==> src/rtl/fetch_pc_gen_pkg.sv <==
// Shared constants for the fetch PC generator: RV32 PC width, reset PC and
// the fetch FSM state encoding.
package fetch_pc_gen_pkg;

  localparam int unsigned RV32_PC_WIDTH = 32;
  localparam logic [RV32_PC_WIDTH-1:0] DEFAULT_PC = 32'h0000_0000;

  typedef enum logic [0:0] {
    S_BOOT = 1'b0,
    S_RUN  = 1'b1
  } fetch_state_e;

endpackage

==> src/rtl/fetch_pc_gen_mask_gen.sv <==
// Slot-to-mask decode for a fetch group: slot k and every later slot are
// valid, earlier slots belong to bytes before the group's entry point.
module fetch_mask_gen
  import fetch_pc_gen_pkg::*;
#(
  parameter int unsigned FETCH_WIDTH = 2,
  parameter int unsigned SLOT_W      = (FETCH_WIDTH > 1) ? $clog2(FETCH_WIDTH) : 1
) (
  input  logic [SLOT_W-1:0]      i_slot,
  output logic [FETCH_WIDTH-1:0] o_mask
);

  always_comb begin
    o_mask = '0;
    for (int k = 0; k < FETCH_WIDTH; k++) begin
      o_mask[k] = (k >= int'(i_slot));
    end
  end

endmodule

==> src/rtl/fetch_pc_gen.sv <==
// Fetch PC generator: one boot cycle after reset, then emits aligned fetch
// groups, advancing on fire and jumping on flush/redirect (flush wins).
module fetch_pc_gen
  import fetch_pc_gen_pkg::*;
#(
  parameter int unsigned PC_WIDTH    = RV32_PC_WIDTH,
  parameter int unsigned FETCH_WIDTH = 2,
  parameter logic [PC_WIDTH-1:0] DEFAULT_PC = PC_WIDTH'(fetch_pc_gen_pkg::DEFAULT_PC)
) (
  input  logic                   clk,
  input  logic                   rst_n,
  input  logic                   i_ready,
  input  logic                   i_flush,
  input  logic [PC_WIDTH-1:0]    i_flush_pc,
  input  logic                   i_redirect,
  input  logic [PC_WIDTH-1:0]    i_redirect_pc,
  output logic                   o_valid,
  output logic [PC_WIDTH-1:0]    o_pc,
  output logic [FETCH_WIDTH-1:0] o_mask,
  output logic                   o_new_stream,
  output fetch_state_e           o_dbg_state
);

  // Handshake: a group transfers (fire) on a rising edge where o_valid and
  // i_ready are both high; o_pc/o_mask/o_new_stream hold while o_valid & !i_ready.

  localparam int unsigned GROUP_BYTES = 4 * FETCH_WIDTH;
  localparam int unsigned OFF_BITS    = $clog2(GROUP_BYTES);
  localparam int unsigned SLOT_W      = (FETCH_WIDTH > 1) ? $clog2(FETCH_WIDTH) : 1;
  localparam logic [PC_WIDTH-1:0] GROUP_INC   = PC_WIDTH'(GROUP_BYTES);
  localparam logic [PC_WIDTH-1:0] ALIGN_MASK  = ~PC_WIDTH'(GROUP_BYTES - 1);

  fetch_state_e          r_state;
  fetch_state_e          w_state_next;
  logic [PC_WIDTH-1:0]   r_pc;
  logic [PC_WIDTH-1:0]   w_pc_next;
  logic                  r_new_stream;
  logic                  w_new_stream_next;
  logic                  w_fire;
  logic [SLOT_W-1:0]     w_slot;

  assign o_valid      = (r_state == S_RUN);
  assign o_pc         = r_pc;
  assign o_new_stream = r_new_stream;
  assign o_dbg_state  = r_state;
  assign w_fire       = o_valid & i_ready;

  generate
    if (FETCH_WIDTH > 1) begin : g_slot
      assign w_slot = r_pc[OFF_BITS-1:2];
    end else begin : g_slot_single
      assign w_slot = '0;
    end
  endgenerate

  always_comb begin
    w_state_next      = r_state;
    w_pc_next         = r_pc;
    w_new_stream_next = r_new_stream;
    // Redirect targets are word addresses; the low two bits are dropped.
    if (i_flush) begin
      w_state_next      = S_RUN;
      w_pc_next         = {i_flush_pc[PC_WIDTH-1:2], 2'b00};
      w_new_stream_next = 1'b1;
    end else if (i_redirect) begin
      w_state_next      = S_RUN;
      w_pc_next         = {i_redirect_pc[PC_WIDTH-1:2], 2'b00};
      w_new_stream_next = 1'b1;
    end else begin
      case (r_state)
        S_BOOT: w_state_next = S_RUN;
        S_RUN: begin
          if (w_fire) begin
            w_pc_next         = (r_pc & ALIGN_MASK) + GROUP_INC;
            w_new_stream_next = 1'b0;
          end
        end
        default: w_state_next = S_BOOT;
      endcase
    end
  end

  always_ff @(posedge clk) begin
    if (!rst_n) begin
      r_state      <= S_BOOT;
      r_pc         <= DEFAULT_PC;
      r_new_stream <= 1'b1;
    end else begin
      r_state      <= w_state_next;
      r_pc         <= w_pc_next;
      r_new_stream <= w_new_stream_next;
    end
  end

  fetch_mask_gen #(
    .FETCH_WIDTH (FETCH_WIDTH),
    .SLOT_W      (SLOT_W)
  ) u_mask_gen (
    .i_slot (w_slot),
    .o_mask (o_mask)
  );

endmodule
==> config.mk <==
export PLATFORM = ihp-sg13g2
export DESIGN_NAME = fetch_pc_gen
export DESIGN_NICKNAME = d
export VERILOG_FILES = /design/src/rtl/fetch_pc_gen_pkg.sv /design/src/rtl/fetch_pc_gen_mask_gen.sv /design/src/rtl/fetch_pc_gen.sv
export SDC_FILE = /design/constraint.sdc
export NUM_CORES = 1
export LEC_CHECK = 0
export CAP_MARGIN = 5
export CORE_MARGIN = 20
export CORE_UTILIZATION = 50
export DETAILED_ROUTE_END_ITERATION = 7
export DONT_BUFFER_PORTS = 1
export HOLD_SLACK_MARGIN = 0.05
export PLACE_DENSITY = 0.78
export SYNTH_ARGS = -nofsm -noshare
export SYNTH_HDL_FRONTEND = slang
export SYNTH_SLANG_ARGS = --single-unit
==> constraint.sdc <==
create_clock -name clk -period 1.6 [get_ports clk]
set_clock_uncertainty 0.05 [all_clocks]
set_input_delay 0.32 -clock clk [delete_from_list [all_inputs] [get_ports clk]]
set_output_delay 0.32 -clock clk [all_outputs]
set_load 0.01 [all_outputs]
; Yosys cells after proc, flatten, opt, wreduce, memory -nomap -nowiden
; Index checks and enable logic that the tools add are counted.
; W data, S select, Z words.
[classes]
add_sub_neg = 1
order_cmp = 1
mux = 5
bitwise_logic = 2
n_reduce_logical = 5
[op_table]
columns = op, count
row1 = $mux W32, 4
row2 = $add A32 B4 Y32 const B, 1
row3 = $reduce_bool A3 Y1, 2
row4 = $reduce_and A2 Y1, 2
row5 = $reduce_or A3 Y1, 1
row6 = $and A1 B1 Y1, 1
row7 = $ge A1 B1 Y1 const A, 1
row8 = $mux W1, 1
row9 = $not A1 Y1, 1
[totals]
regBits = 34
in_bits = 69
output_inout_bits = 37
elab_cells = 18

; Logic depth before layout (Yosys ltp)
; Gate-level depths: netlist of run 1.
[logic_depth]
word_depth = 5
mapped_depth = 7
depth_no_buf = 5

; Cells and area by module
; A second synthesis of run 1 with hierarchy kept.
[unflattened]
hier_cells = 308
area_unflattened_um2 = 4214.0
[modules_own_cells]
columns = module, instances, cells_each, area_per_inst_um2, seq_area_each_um2
row1 = fetch_pc_gen, 1, 305, 4192.2, 1567.6
row2 = fetch_mask_gen, 1, 3, 21.8, 0.0

; Worst setup path after synthesis of run 1
; OpenSTA, ideal clock, no wires.
[synth_timing]
path_kind = register to register
start = reg r_pc[10] (netlist: o_pc[10])
end = reg r_pc[31] (netlist: o_pc[31])
setup_ns = 0.117
arrival_time_ns = 1.221
required_time_ns = 1.433
path_slack_ns = 0.212
path_stages_with_launch = 7
path_buffers = 1
synth_period_minus_slack_ns = 1.388
cell_sequence = dfrbpq_1 -> nand4_1 -> or4_1 -> buf_4 -> nor4_2 -> nand4_1 -> and3_1
[synth_via]
elab_chain_cells = 5
[synth_rtl]
columns = element, line
row1 = from (decl), fetch_pc_gen.sv:35  ; logic [PC_WIDTH-1:0] r_pc;
row2 = from (signal assigned), fetch_pc_gen.sv:90  ; r_pc <= w_pc_next;
row3 = $add A32 B4 Y32, fetch_pc_gen.sv:74  ; w_pc_next = (r_pc & ALIGN_MASK) + GROUP_INC;
row4 = $mux W32, fetch_pc_gen.sv:73  ; if (w_fire) begin
row5 = $mux W32, fetch_pc_gen.sv:70  ; case (r_state)
row6 = $mux W32, fetch_pc_gen.sv:65  ; end else if (i_redirect) begin
row7 = $mux W32, fetch_pc_gen.sv:61  ; if (i_flush) begin
; Every way passes these cells. The select of a mux whose other input is x is not followed.
; A chain may end at the register's enable or synchronous reset.

; Worst setup path after layout of run 1
[layout_timing]
start = reg r_pc[15] (netlist: o_pc[15])
end = reg r_pc[20] (netlist: o_pc[20])
; Same word-level chain as after synthesis.

==> results of run 1 <==
path summary, 6_finish.rpt:
path | end | start | slack [ns]
worst max-delay path | o_pc[20] | o_pc[15] | 0.11
worst min-delay path | o_dbg_state | rst_n | 0.07
worst max register to register | o_pc[20] | o_pc[15] | 0.11
worst min register to register | o_pc[16] | o_pc[16] | 0.30
state kept, by name (all words and copies together), names as in the netlist:
name	cells
o_dbg_state	1
o_new_stream	1
o_pc	30
power by group:
part / switching, W / internal (W)
registers: 0.0000345 / 0.00113
logic: 0.000121 / 0.0000713
clock network: 0.000185 / 0.000205
cells in the final DEF, fill, tap and decap left out, types with 10 or more instances in the layout:
| cell | n |
|---|---|
| a21o_1 | 10 |
| a21oi_1 | 33 |
| a221oi_1 | 14 |
| a22oi_1 | 23 |
| buf_1 | 38 |
| buf_4 | 10 |
| dfrbpq_1 | 32 |
| inv_1 | 19 |
| nand2_1 | 23 |
| nand3_1 | 14 |
| nand4_1 | 14 |
| o21ai_1 | 38 |
| tiehi | 33 |
final cells by class:
class | count | area [um2] | area share [%]
clock buffers | 9 | 131 | 2.78
inverters | 19 | 103 | 2.20
multi-input cells | 229 | 2320 | 49.4
flip-flops and latches | 32 | 1570 | 33.3
tie cells | 35 | 254 | 5.40
repair buffers | 43 | 327 | 6.94
worst max-delay path: stages (launching register included):
cell,delay (ns)
dfrbpq_1,0.25
nand4_1,0.25
or4_1,0.30
buf_1,0.17
nor4_1,0.18
o21ai_1,0.09
a21oi_1,0.08
cell families after synthesis:
logic type      Yosys count
xor+xnor                  2
flops                    32
simple gates            108
compound gates          118
buf+inv                  45
mux                       1
other cells               2
synthesized netlist by cell type:
master    number  area share, %
xor2_1         1           0.35
tiehi          1           0.17
mux2_1         1           0.43
buf_1         24            4.1
a221oi_1      14            4.8
or3_1          1           0.30
a21oi_1       33            7.1
nor4_1         6            1.6
a21o_1        10            3.0
nand2b_1       8            1.7
and4_1         5            1.7
and3_1         4            1.2
or2_1          2           0.43
dfrbpq_1      32             37
nand4_1       14            3.6
nor4_2         3            1.6
buf_2          1           0.22
nor3_1         7            1.5
buf_4          1           0.35
nand2_1       23            4.0
o21ai_1       38            8.2
or4_1          1           0.35
and2_1         5            1.1
inv_1         19            2.5
nor2_1         8            1.4
nand3_1       14            3.0
nor2b_1        6            1.3
nand3b_1       1           0.30
a22oi_1       23            5.9
xnor2_1        1           0.35
tielo          1           0.17
metrics by stage:
stage / total power (W) / cell area (um2) / instances
after floorplan: 0.00132 / 4450 / 341
after global placement: 0.00136 / 4550 / 356
after detailed placement: 0.00137 / 4550 / 356
after CTS: 0.00176 / 4680 / 365
after global routing: 0.00182 / 4710 / 367
final: 0.00175 / 4710 / 367
repair_timing:
| action | in CTS | in global routing |
|---|---|---|
| setup buffers | 0 | 2 |
| endpoints found under the setup margin | 0 | 1 |
| endpoints found under the hold margin | 0 | 0 |
routing by layer:
layer / routed length (um) / track usage, % / vias up
Metal4: 513 / 0.189 / 0
Metal1: - / - / 1261
Metal2: 5940 / 24.1 / 1150
Metal5: 0 / 0 / -
Metal3: 4910 / 13.5 / 96
==> metrics.md, run 1 <==
| Metric | Value |
|---|---|
| Status | finished, final reports clean |
| Synth unique cells | 31 |
| RSZ-0062 raised after global routing | no |
| Yosys reg bits | 32 |
| Slew margin rel. | 86.4% |
| Antenna violations before repair | 0 |
| Max-fanout violation count | 0 |
| CTS sink cnt | 32 |
| PD cells | 372 nW/um2 |
| Total die area | 17400 um2 |
| CP endpoint kind | flip-flop |
| CTS Buf Count | 9 |
| Total GRT Usage | 9.11% |
| # setup viols final | 0 |
| Worst slew pin tran | 0.342 ns |
| HP Class | input pin to flip-flop |
| Largest net degree at the start of global routing | 42 |
| Vias/cell | 6.83 |
| Total Nets Final | 438 |
| Final worst slack | 0.112 ns |
| Final-report hold violation count | 0 |
| Seq/Total Area, Yosys | 37.3% |
| Tapcell Cnt | 0 |
| Hold WS | 0.0747 ns |
| Core Region | 7930 um2 |
| Ant. Diodes | 0 |
| Routed WL | 11.4 mm |
| Routability cong. | 0.577 |
| CP arrival | 1.54 ns |
| R2R depth | 6 |
| P_leak | 212 nW |
| Worst Path Required | 1.65 ns |
| Post-synthesis mux area share | 0.431% |
| Hold buffer count at cts | 0 |
| Die Wd | 132 um |
| Drt drc | 0 |
| Starting Density | 53.1% |
| Die Y | 132 um |
| Syn. warnings | 1 |
| Post-synthesis cell area | 4210 um2 |
| Share of layout cells above drive strength 1 | 4.63% |
| Worst VDD drop | 4.77 mV |
| WHS Path Cells | 0 |
| Simple-Gate Fraction of Synth Area | 25.0% |
| Max Clk Rate | 0.672 GHz |
| Fin crit share | 93.0% |
| Clock transition at the registers of the reported paths | 0.04 ns |
| Post-Synthesis Cells | 308 |
| Routed via count | 2507 |
| CTS tree | done |
| First-pass DRT Iterations | 4 |
| Final slew viol count | 0 |
| I/O Buffers | 0 |
| First-pass GRT wire length | 17.4 mm |
| Post-route ant nets | 0 |
| Syn Area/Cell | 13.7 um2 |
| H-tree Lvls | 3 |
| Worst-skew pair later-pin latency | 0.22 ns |
| Clock Path Buffers | 2 |
| XOR/XNOR Fraction of Synth Area | 0.690% |
| CP Launch Type | flip-flop |
| Post-Route Utilization | 59.4% |
| GR Overflow Total | 0 |
| Maxcap violations | 0 |
| Cell row count | 23 |
| WL/cell | 31.0 um |
| Largest family of logic cells by synthesized area | compound AO/OA/AOI/OAI gates |
| Crit path kind | flip-flop to flip-flop |
| Dpl ws | 0.119 ns |
| Compound-cell area share of the yosys netlist | 29.1% |
| P&R area growth vs syn | 11.9% |
| Clk root buf | buf_4 |
| Post-DP HPWL | 9.14 mm |
| I/O pin total | 106 |
| Layout fillers | 464 |
| Post_cts resized | 0 |
| Crit path max fanout | 8 |
| Iteration-0 DRC Markers | 208 |
| Setup TNS | 0 ns |
| Vias in the first global route | 2483 |
| Final min period | 1.49 ns |
Note: power is estimated with default switching activity, not from simulation.
==> run 2, diff against run 1 <==
--- a/config.mk
+++ b/config.mk
@@ -6,7 +6,7 @@
 export NUM_CORES = 1
 export LEC_CHECK = 0
 export CAP_MARGIN = 5
-export CORE_MARGIN = 20
+export CORE_MARGIN = 35
 export CORE_UTILIZATION = 50
 export DETAILED_ROUTE_END_ITERATION = 7
 export DONT_BUFFER_PORTS = 1
==> constraint.sdc (replaced) <==
create_clock -name clk -period 1.6 [get_ports clk]
set_clock_uncertainty 0.05 [all_clocks]
set_input_delay 0.32 -clock clk [delete_from_list [all_inputs] [get_ports clk]]
set_output_delay 0.32 -clock clk [all_outputs]
set_load 0.02 [all_outputs]
==> metrics.md, run 2 (synthesized netlist as in run 1, its figures left out) <==
| Metric | Value |
|---|---|
| Maxcap violations | 0 (unchanged) |
| Final-report hold violation count | 0 (unchanged) |
| Status | finished, final reports clean |
| CP Launch Type | flip-flop |
| Die Y | 162 um (+23%) |
| CTS tree | done |
| Tapcell Cnt | 0 (unchanged) |
| Sw frac | 20.4% (+0.93 points) |
| PD cells | 373 nW/um2 (+0.34%) |
| Hold WS | 0.0841 ns (+0.00943 ns) |
| Switching pwr | 0.000362 W (+6.3%) |
| I/O pin total | 106 (unchanged) |
| Post-Route Utilization | 59.7% (+0.33 points) |
| Clock power frac | 21.9% (-0.4 points) |
| Peak per-stage delay on the critical path | 0.35 ns (+0.05 ns) |
| H-tree Lvls | 3 (unchanged) |
| Layout Cells excl Fill | 372 (+1.4%) |
| Most frequent cells in the layout | 42 x buf_1, 38 x o21ai_1, 33 x a21oi_1, 33 x tiehi, 32 x dfrbpq_1 |
| I/O Buffers | 0 (unchanged) |
| Placed cells | 361 (+1.4%) |
| Worst VDD drop | 3.39 mV (-29%) |
| Largest net degree at the start of global routing | 42 (unchanged) |
| Crit path max fanout | 6 (-2) |
| Total GRT Usage | 6.43% (-2.7 points) |
| Crit path cell chain | nand4_1 -> nor4_2 -> nand3_1 -> a21o_1 -> a221oi_1 |
| Total die area | 26200 um2 (+51%) |
| Max Clk Rate | 0.652 GHz (-2.9%) |
| HP Class | input pin to flip-flop |
| Core Region | 7970 um2 (+0.53%) |
| Post-route ant nets | 0 (unchanged) |
| First-pass GRT wire length | 18.6 mm (+7.2%) |
| Clock Path Buffers | 2 (unchanged) |
| Flop pwr share | 65.4% (-1.3 points) |
| Starting Density | 52.8% (-0.28 points) |
| Share of layout cells above drive strength 1 | 5.11% (+0.48 points) |
| Vias in the first global route | 2484 (+0.040%) |
| Vias/cell | 6.71 (-1.8%) |
| Crit path kind | flip-flop to flip-flop |
| Max FFs per register | 30 (unchanged) |
| CP arrival | 1.55 ns (about the same) |
| CTS sink cnt | 32 (unchanged) |
| Hold buffer count at cts | 0 (unchanged) |
| Routed via count | 2495 (-0.48%) |
| CP endpoint kind | flip-flop |
| P&R area growth vs syn | 13.1% |
| P_leak | 212 nW (about the same) |
| CP max-delay cell | nor4_2 |
| # setup viols final | 0 (unchanged) |
| Iteration-0 DRC Markers | 185 (-11%) |
| CTS Buf Count | 9 (unchanged) |
| Worst slew pin tran | 0.356 ns (+0.0135 ns) |
| Comb power frac | 12.7% (+1.7 points) |
| Ant. Diodes | 0 (unchanged) |
| Setup TNS | 0 ns (unchanged) |
| Drt drc | 0 (unchanged) |
| Final min period | 1.53 ns (+0.0452 ns) |
| Final slew viol count | 0 (unchanged) |
| Routability cong. | 0.561 (-2.9%) |
| Clk root buf | buf_4 |
| Die Wd | 162 um (+23%) |
| Worst-skew pair later-pin latency | 0.22 ns (about the same) |
| Antenna violations before repair | 0 (unchanged) |
| Post-DP HPWL | 10.6 mm (+15%) |
| Layout fillers | 473 (+1.9%) |
| Internal power | 0.00141 W (+0.25%) |
| Max-fanout violation count | 0 (unchanged) |
| RSZ-0062 raised after global routing | yes |
| Slew margin rel. | 85.8% (-0.54 points) |
| Worst Path Required | 1.61 ns (-0.04 ns) |
| WL/cell | 33.8 um (+9.3%) |
| Routed WL | 12.6 mm (+11%) |
| Total Nets Final | 443 (+1.1%) |
| First-pass DRT Iterations | 4 (unchanged) |
| GR Overflow Total | 0 (unchanged) |
| Fin crit share | 95.9% (+2.8 points) |
| Most common library cell in the layout ignoring fill and taps | buf_1 |
| Clock transition at the registers of the reported paths | 0.04 ns (about the same) |
| Cell row count | 23 (unchanged) |
-- run 2: cell count changes in the layout (fill, tap and decap cells not counted) --
| cell | before | now |
|---|---|---|
| nor3_2 | 0 | 1 |
| buf_4 | 10 | 11 |
| nor3_1 | 7 | 6 |
| buf_1 | 38 | 42 |
-- run 2: layout make-up --
class / count / area (um2) / area share, %
flip-flops and latches: 32 / 1570 / 33.0
tie cells: 35 / 254 / 5.34
inverters: 19 / 103 / 2.17
multi-input cells: 229 / 2330 / 49.0
clock buffers: 9 / 131 / 2.75
repair buffers: 48 / 370 / 7.78
-- run 2: path summary, 6_finish.rpt --
kind	start	to	slack, ns	depth (start not counted)
max	o_pc[12]	o_pc[22]	0.07	5
min	rst_n	o_dbg_state	0.08	0
max reg2reg	o_pc[12]	o_pc[22]	0.07	5
min reg2reg	o_new_stream	o_new_stream	0.34	2
-- run 2: power by group through the flow --
stage	clock (W)	combinational, W	sequential (W)
2_1_floorplan	0	0.000144	0.00119
3_3_place_gp	0	0.000216	0.00117
3_5_place_dp	0	0.000223	0.00117
4_1_cts	0.000399	0.000223	0.00116
5_1_grt	0.000427	0.000252	0.00116
6_report	0.000389	0.000225	0.00116
-- run 2: metal layers --
metal / wire (um) / up-vias / track usage (%)
Metal3: 5910 / 86 / 10.8
Metal5: 0 / - / 0
Metal2: 6240 / 1139 / 15.4
Metal4: 444 / 0 / 0
Metal1: - / 1270 / -
-- run 2: per-stage QoR --
| stage | power, W | setup slack (ns) | cell area (um2) |
|---|---|---|---|
| global route | 0.00184 | -0.0194 | 4760 |
| global placement | 0.00139 | 0.112 | 4600 |
| CTS | 0.00178 | 0.0796 | 4730 |
| finish | 0.00177 | 0.0664 | 4760 |
| detailed placement | 0.00139 | 0.107 | 4600 |
| floorplan | 0.00134 | 0.165 | 4450 |
-- run 2: critical path, delay by kind of cell, from the launching register on --
family             cells  cell delay (ns)
and+or+nand+nor        3             0.83
DFF                    1             0.19
AOI/OAI and AO/OA      2             0.31
-- run 2: timing repair --
item,4_1_cts,5_1_grt
hold endpoints to repair,0,0
setup buffers,0,2
gates resized for setup,0,1
setup endpoints to repair,0,4
==> run 3, diff against run 2 <==
==> constraint.sdc (replaced) <==
create_clock -name clk -period 1.6 [get_ports clk]
set_clock_uncertainty 0.05 [all_clocks]
set_input_delay 0.08 -clock clk [delete_from_list [all_inputs] [get_ports clk]]
set_output_delay 0.08 -clock clk [all_outputs]
set_load 0.02 [all_outputs]
==> metrics.md, run 3 (synthesized netlist as in run 1, its figures left out) <==
| Metric | Value |
|---|---|
| Status | finished, final reports clean |
| Post-DP HPWL | 10.7 mm (+1.3%) |
| CP most frequent cell | dlygate4sd3_1 |
| CP Launch Type | input pin |
| Tapcell Cnt | 0 (unchanged) |
| Fin crit share | 94.8% (-1.1 points) |
| Max Clk Rate | 0.660 GHz (+1.2%) |
| Largest net degree at the start of global routing | 29 (-31%) |
| Worst Path Required | 1.62 ns (about the same) |
| Slew margin rel. | 83.1% (-2.7 points) |
| Crit path cell chain | dlygate4sd3_1 -> buf_2 -> inv_1 -> o21ai_1 -> dlygate4sd3_1 -> nor4_1 |
| CTS tree | done |
| Routed via count | 2848 (+14%) |
| CP endpoint kind | flip-flop |
| Clk root buf | buf_4 |
| Most frequent cells in the layout | 53 x dlygate4sd3_1, 44 x buf_1, 38 x o21ai_1, 33 x a21oi_1, 33 x tiehi |
| R2R depth | 5 (unchanged) |
| First-pass DRT Iterations | 5 (+1) |
| Max-fanout violation count | 0 (unchanged) |
| Final min period | 1.52 ns (-0.0175 ns) |
| PD cells | 337 nW/um2 (-9.7%) |
| Worst VDD drop | 3.43 mV (+1.1%) |
| Final-report hold violation count | 0 (unchanged) |
| Hold WS | 0.0528 ns (-0.0313 ns) |
| Post-route ant nets | 0 (unchanged) |
| R2r setup slk | 0.10 ns (+0.03 ns) |
| Routed WL | 14.6 mm (+16%) |
| Final slew viol count | 0 (unchanged) |
| CP max-delay cell | dlygate4sd3_1 |
| CTS Buf Count | 9 (unchanged) |
| Multi-input logic area | 2330 um2 (unchanged) |
| Worst slew pin tran | 0.423 ns (+0.0674 ns) |
| Clock power frac | 20.9% (-1.0 points) |
| CTS sink cnt | 32 (unchanged) |
| Sw frac | 21.0% (+0.64 points) |
| P&R area growth vs syn | 33.4% |
| Reg area | 1570 um2 (unchanged) |
| Core Region | 7970 um2 (unchanged) |
| First-pass GRT wire length | 20.5 mm (+10%) |
| Peak per-stage delay on the critical path | 0.52 ns (+0.17 ns) |
| Layout fillers | 388 (-18%) |
| WL/cell | 34.2 um (+1.2%) |
| Postcts setup bufs | 0 (unchanged) |
| Vias in the first global route | 2707 (+9.0%) |
| Die Wd | 162 um (unchanged) |
| Clock Path Buffers | 2 (unchanged) |
| Antenna violations before repair | 0 (unchanged) |
| Iteration-0 DRC Markers | 313 (+69%) |
| I/O Buffers | 0 (unchanged) |
| P_leak | 181 nW (-15%) |
| Cell row count | 23 (unchanged) |
| Crit path kind | input pin to flip-flop |
| Routability cong. | 0.555 (-1.1%) |
| WHS Path Cells | 3 (+3) |
| Worst-skew pair later-pin latency | 0.22 ns (about the same) |
| Clock transition at the registers of the reported paths | 0.04 ns (about the same) |
| Drt drc | 0 (unchanged) |
| Crit path max fanout | 28 (+22) |
| Final worst slack | 0.0839 ns (+0.0175 ns) |
| Setup TNS | 0 ns (unchanged) |
| Switching pwr | 0.000397 W (+9.9%) |
| Post-Route Utilization | 70.4% (+11 points) |
| Starting Density | 52.8% (unchanged) |
| CP arrival | 1.54 ns (about the same) |
| Ant. Diodes | 0 (unchanged) |
| Total GRT Usage | 7.16% (+0.74 points) |
| Internal power | 0.00149 W (+5.7%) |
| Total die area | 26200 um2 (unchanged) |
| Dpl ws | 0.141 ns (+0.0342 ns) |
| Max FFs per register | 30 (unchanged) |
| Most common library cell in the layout ignoring fill and taps | dlygate4sd3_1 |
| GR Overflow Total | 0 (unchanged) |
| Total Power | 0.00189 W (+6.6%) |
| Share of layout cells above drive strength 1 | 4.00% (-1.1 points) |
| Total Nets Final | 496 (+12%) |
| I/O pin total | 106 (unchanged) |
| # setup viols final | 0 (unchanged) |
| RSZ-0062 raised after global routing | no |
| Flop pwr share | 61.4% (-4.0 points) |
| Comb power frac | 17.7% (+5.0 points) |
| Die Y | 162 um (unchanged) |
| H-tree Lvls | 3 (unchanged) |
| HP Class | input pin to flip-flop |
| Vias/cell | 6.70 (about the same) |
| Maxcap violations | 0 (unchanged) |
-- run 3: cell count changes in the layout (fill, tap and decap cells not counted) --
cell / before / now
buf_2: 4 / 3
buf_1: 42 / 44
dlygate4sd3_1: 0 / 53
buf_4: 11 / 10
-- run 3: worst max-delay path, delay by kind of cell --
kind                   cells  cell delay [ns]
AOI/OAI and AO/OA          1             0.09
and+or+nand+nor            1             0.14
buffers and inverters      4             1.23
-- run 3: power groups by stage --
stage                     sequential, W  combinational [W]  clock (W)
after floorplan                 0.00119           0.000144          0
after global placement          0.00117           0.000215          0
after detailed placement        0.00117           0.000222          0
after CTS                       0.00116           0.000324   0.000402
after global routing            0.00116           0.000365   0.000436
final                           0.00116           0.000335   0.000395
-- run 3: stage by stage --
| step | cells | cell area (um2) |
|---|---|---|
| 5_1_grt | 425 | 5610 |
| 4_1_cts | 420 | 5570 |
| 2_1_floorplan | 341 | 4450 |
| 3_3_place_gp | 358 | 4570 |
| 3_5_place_dp | 358 | 4570 |
| 6_report | 425 | 5610 |
-- run 3: routing by layer --
layer | wire length (um) | GRT usage (%)
Metal2 | 7110 | 17.8
Metal3 | 6480 | 11.4
Metal4 | 919 | 0.135
Metal5 | 40 | 0
-- run 3: timing repair --
action | 4_1_cts | 5_1_grt
hold endpoints to repair | 30 | 0
hold buffers | 53 | 0
endpoints found under the setup margin | 0 | 5
gates resized for setup | 0 | 2
-- run 3: worst paths after layout --
check                from            to
max reg2reg      o_pc[11]      o_pc[22]
min               i_flush      o_pc[30]
min reg2reg  o_new_stream  o_new_stream
max               i_flush      o_pc[10]
-- run 3: final cells by class --
type                            count  share of cell area (%)
Inverter                           19                    1.84
Timing Repair Buffer              101                    21.8
Multi-Input combinational cell    229                    41.5
Tie cell                           35                    4.52
Sequential cell                    32                    27.9
Clock buffer                        9                    2.33
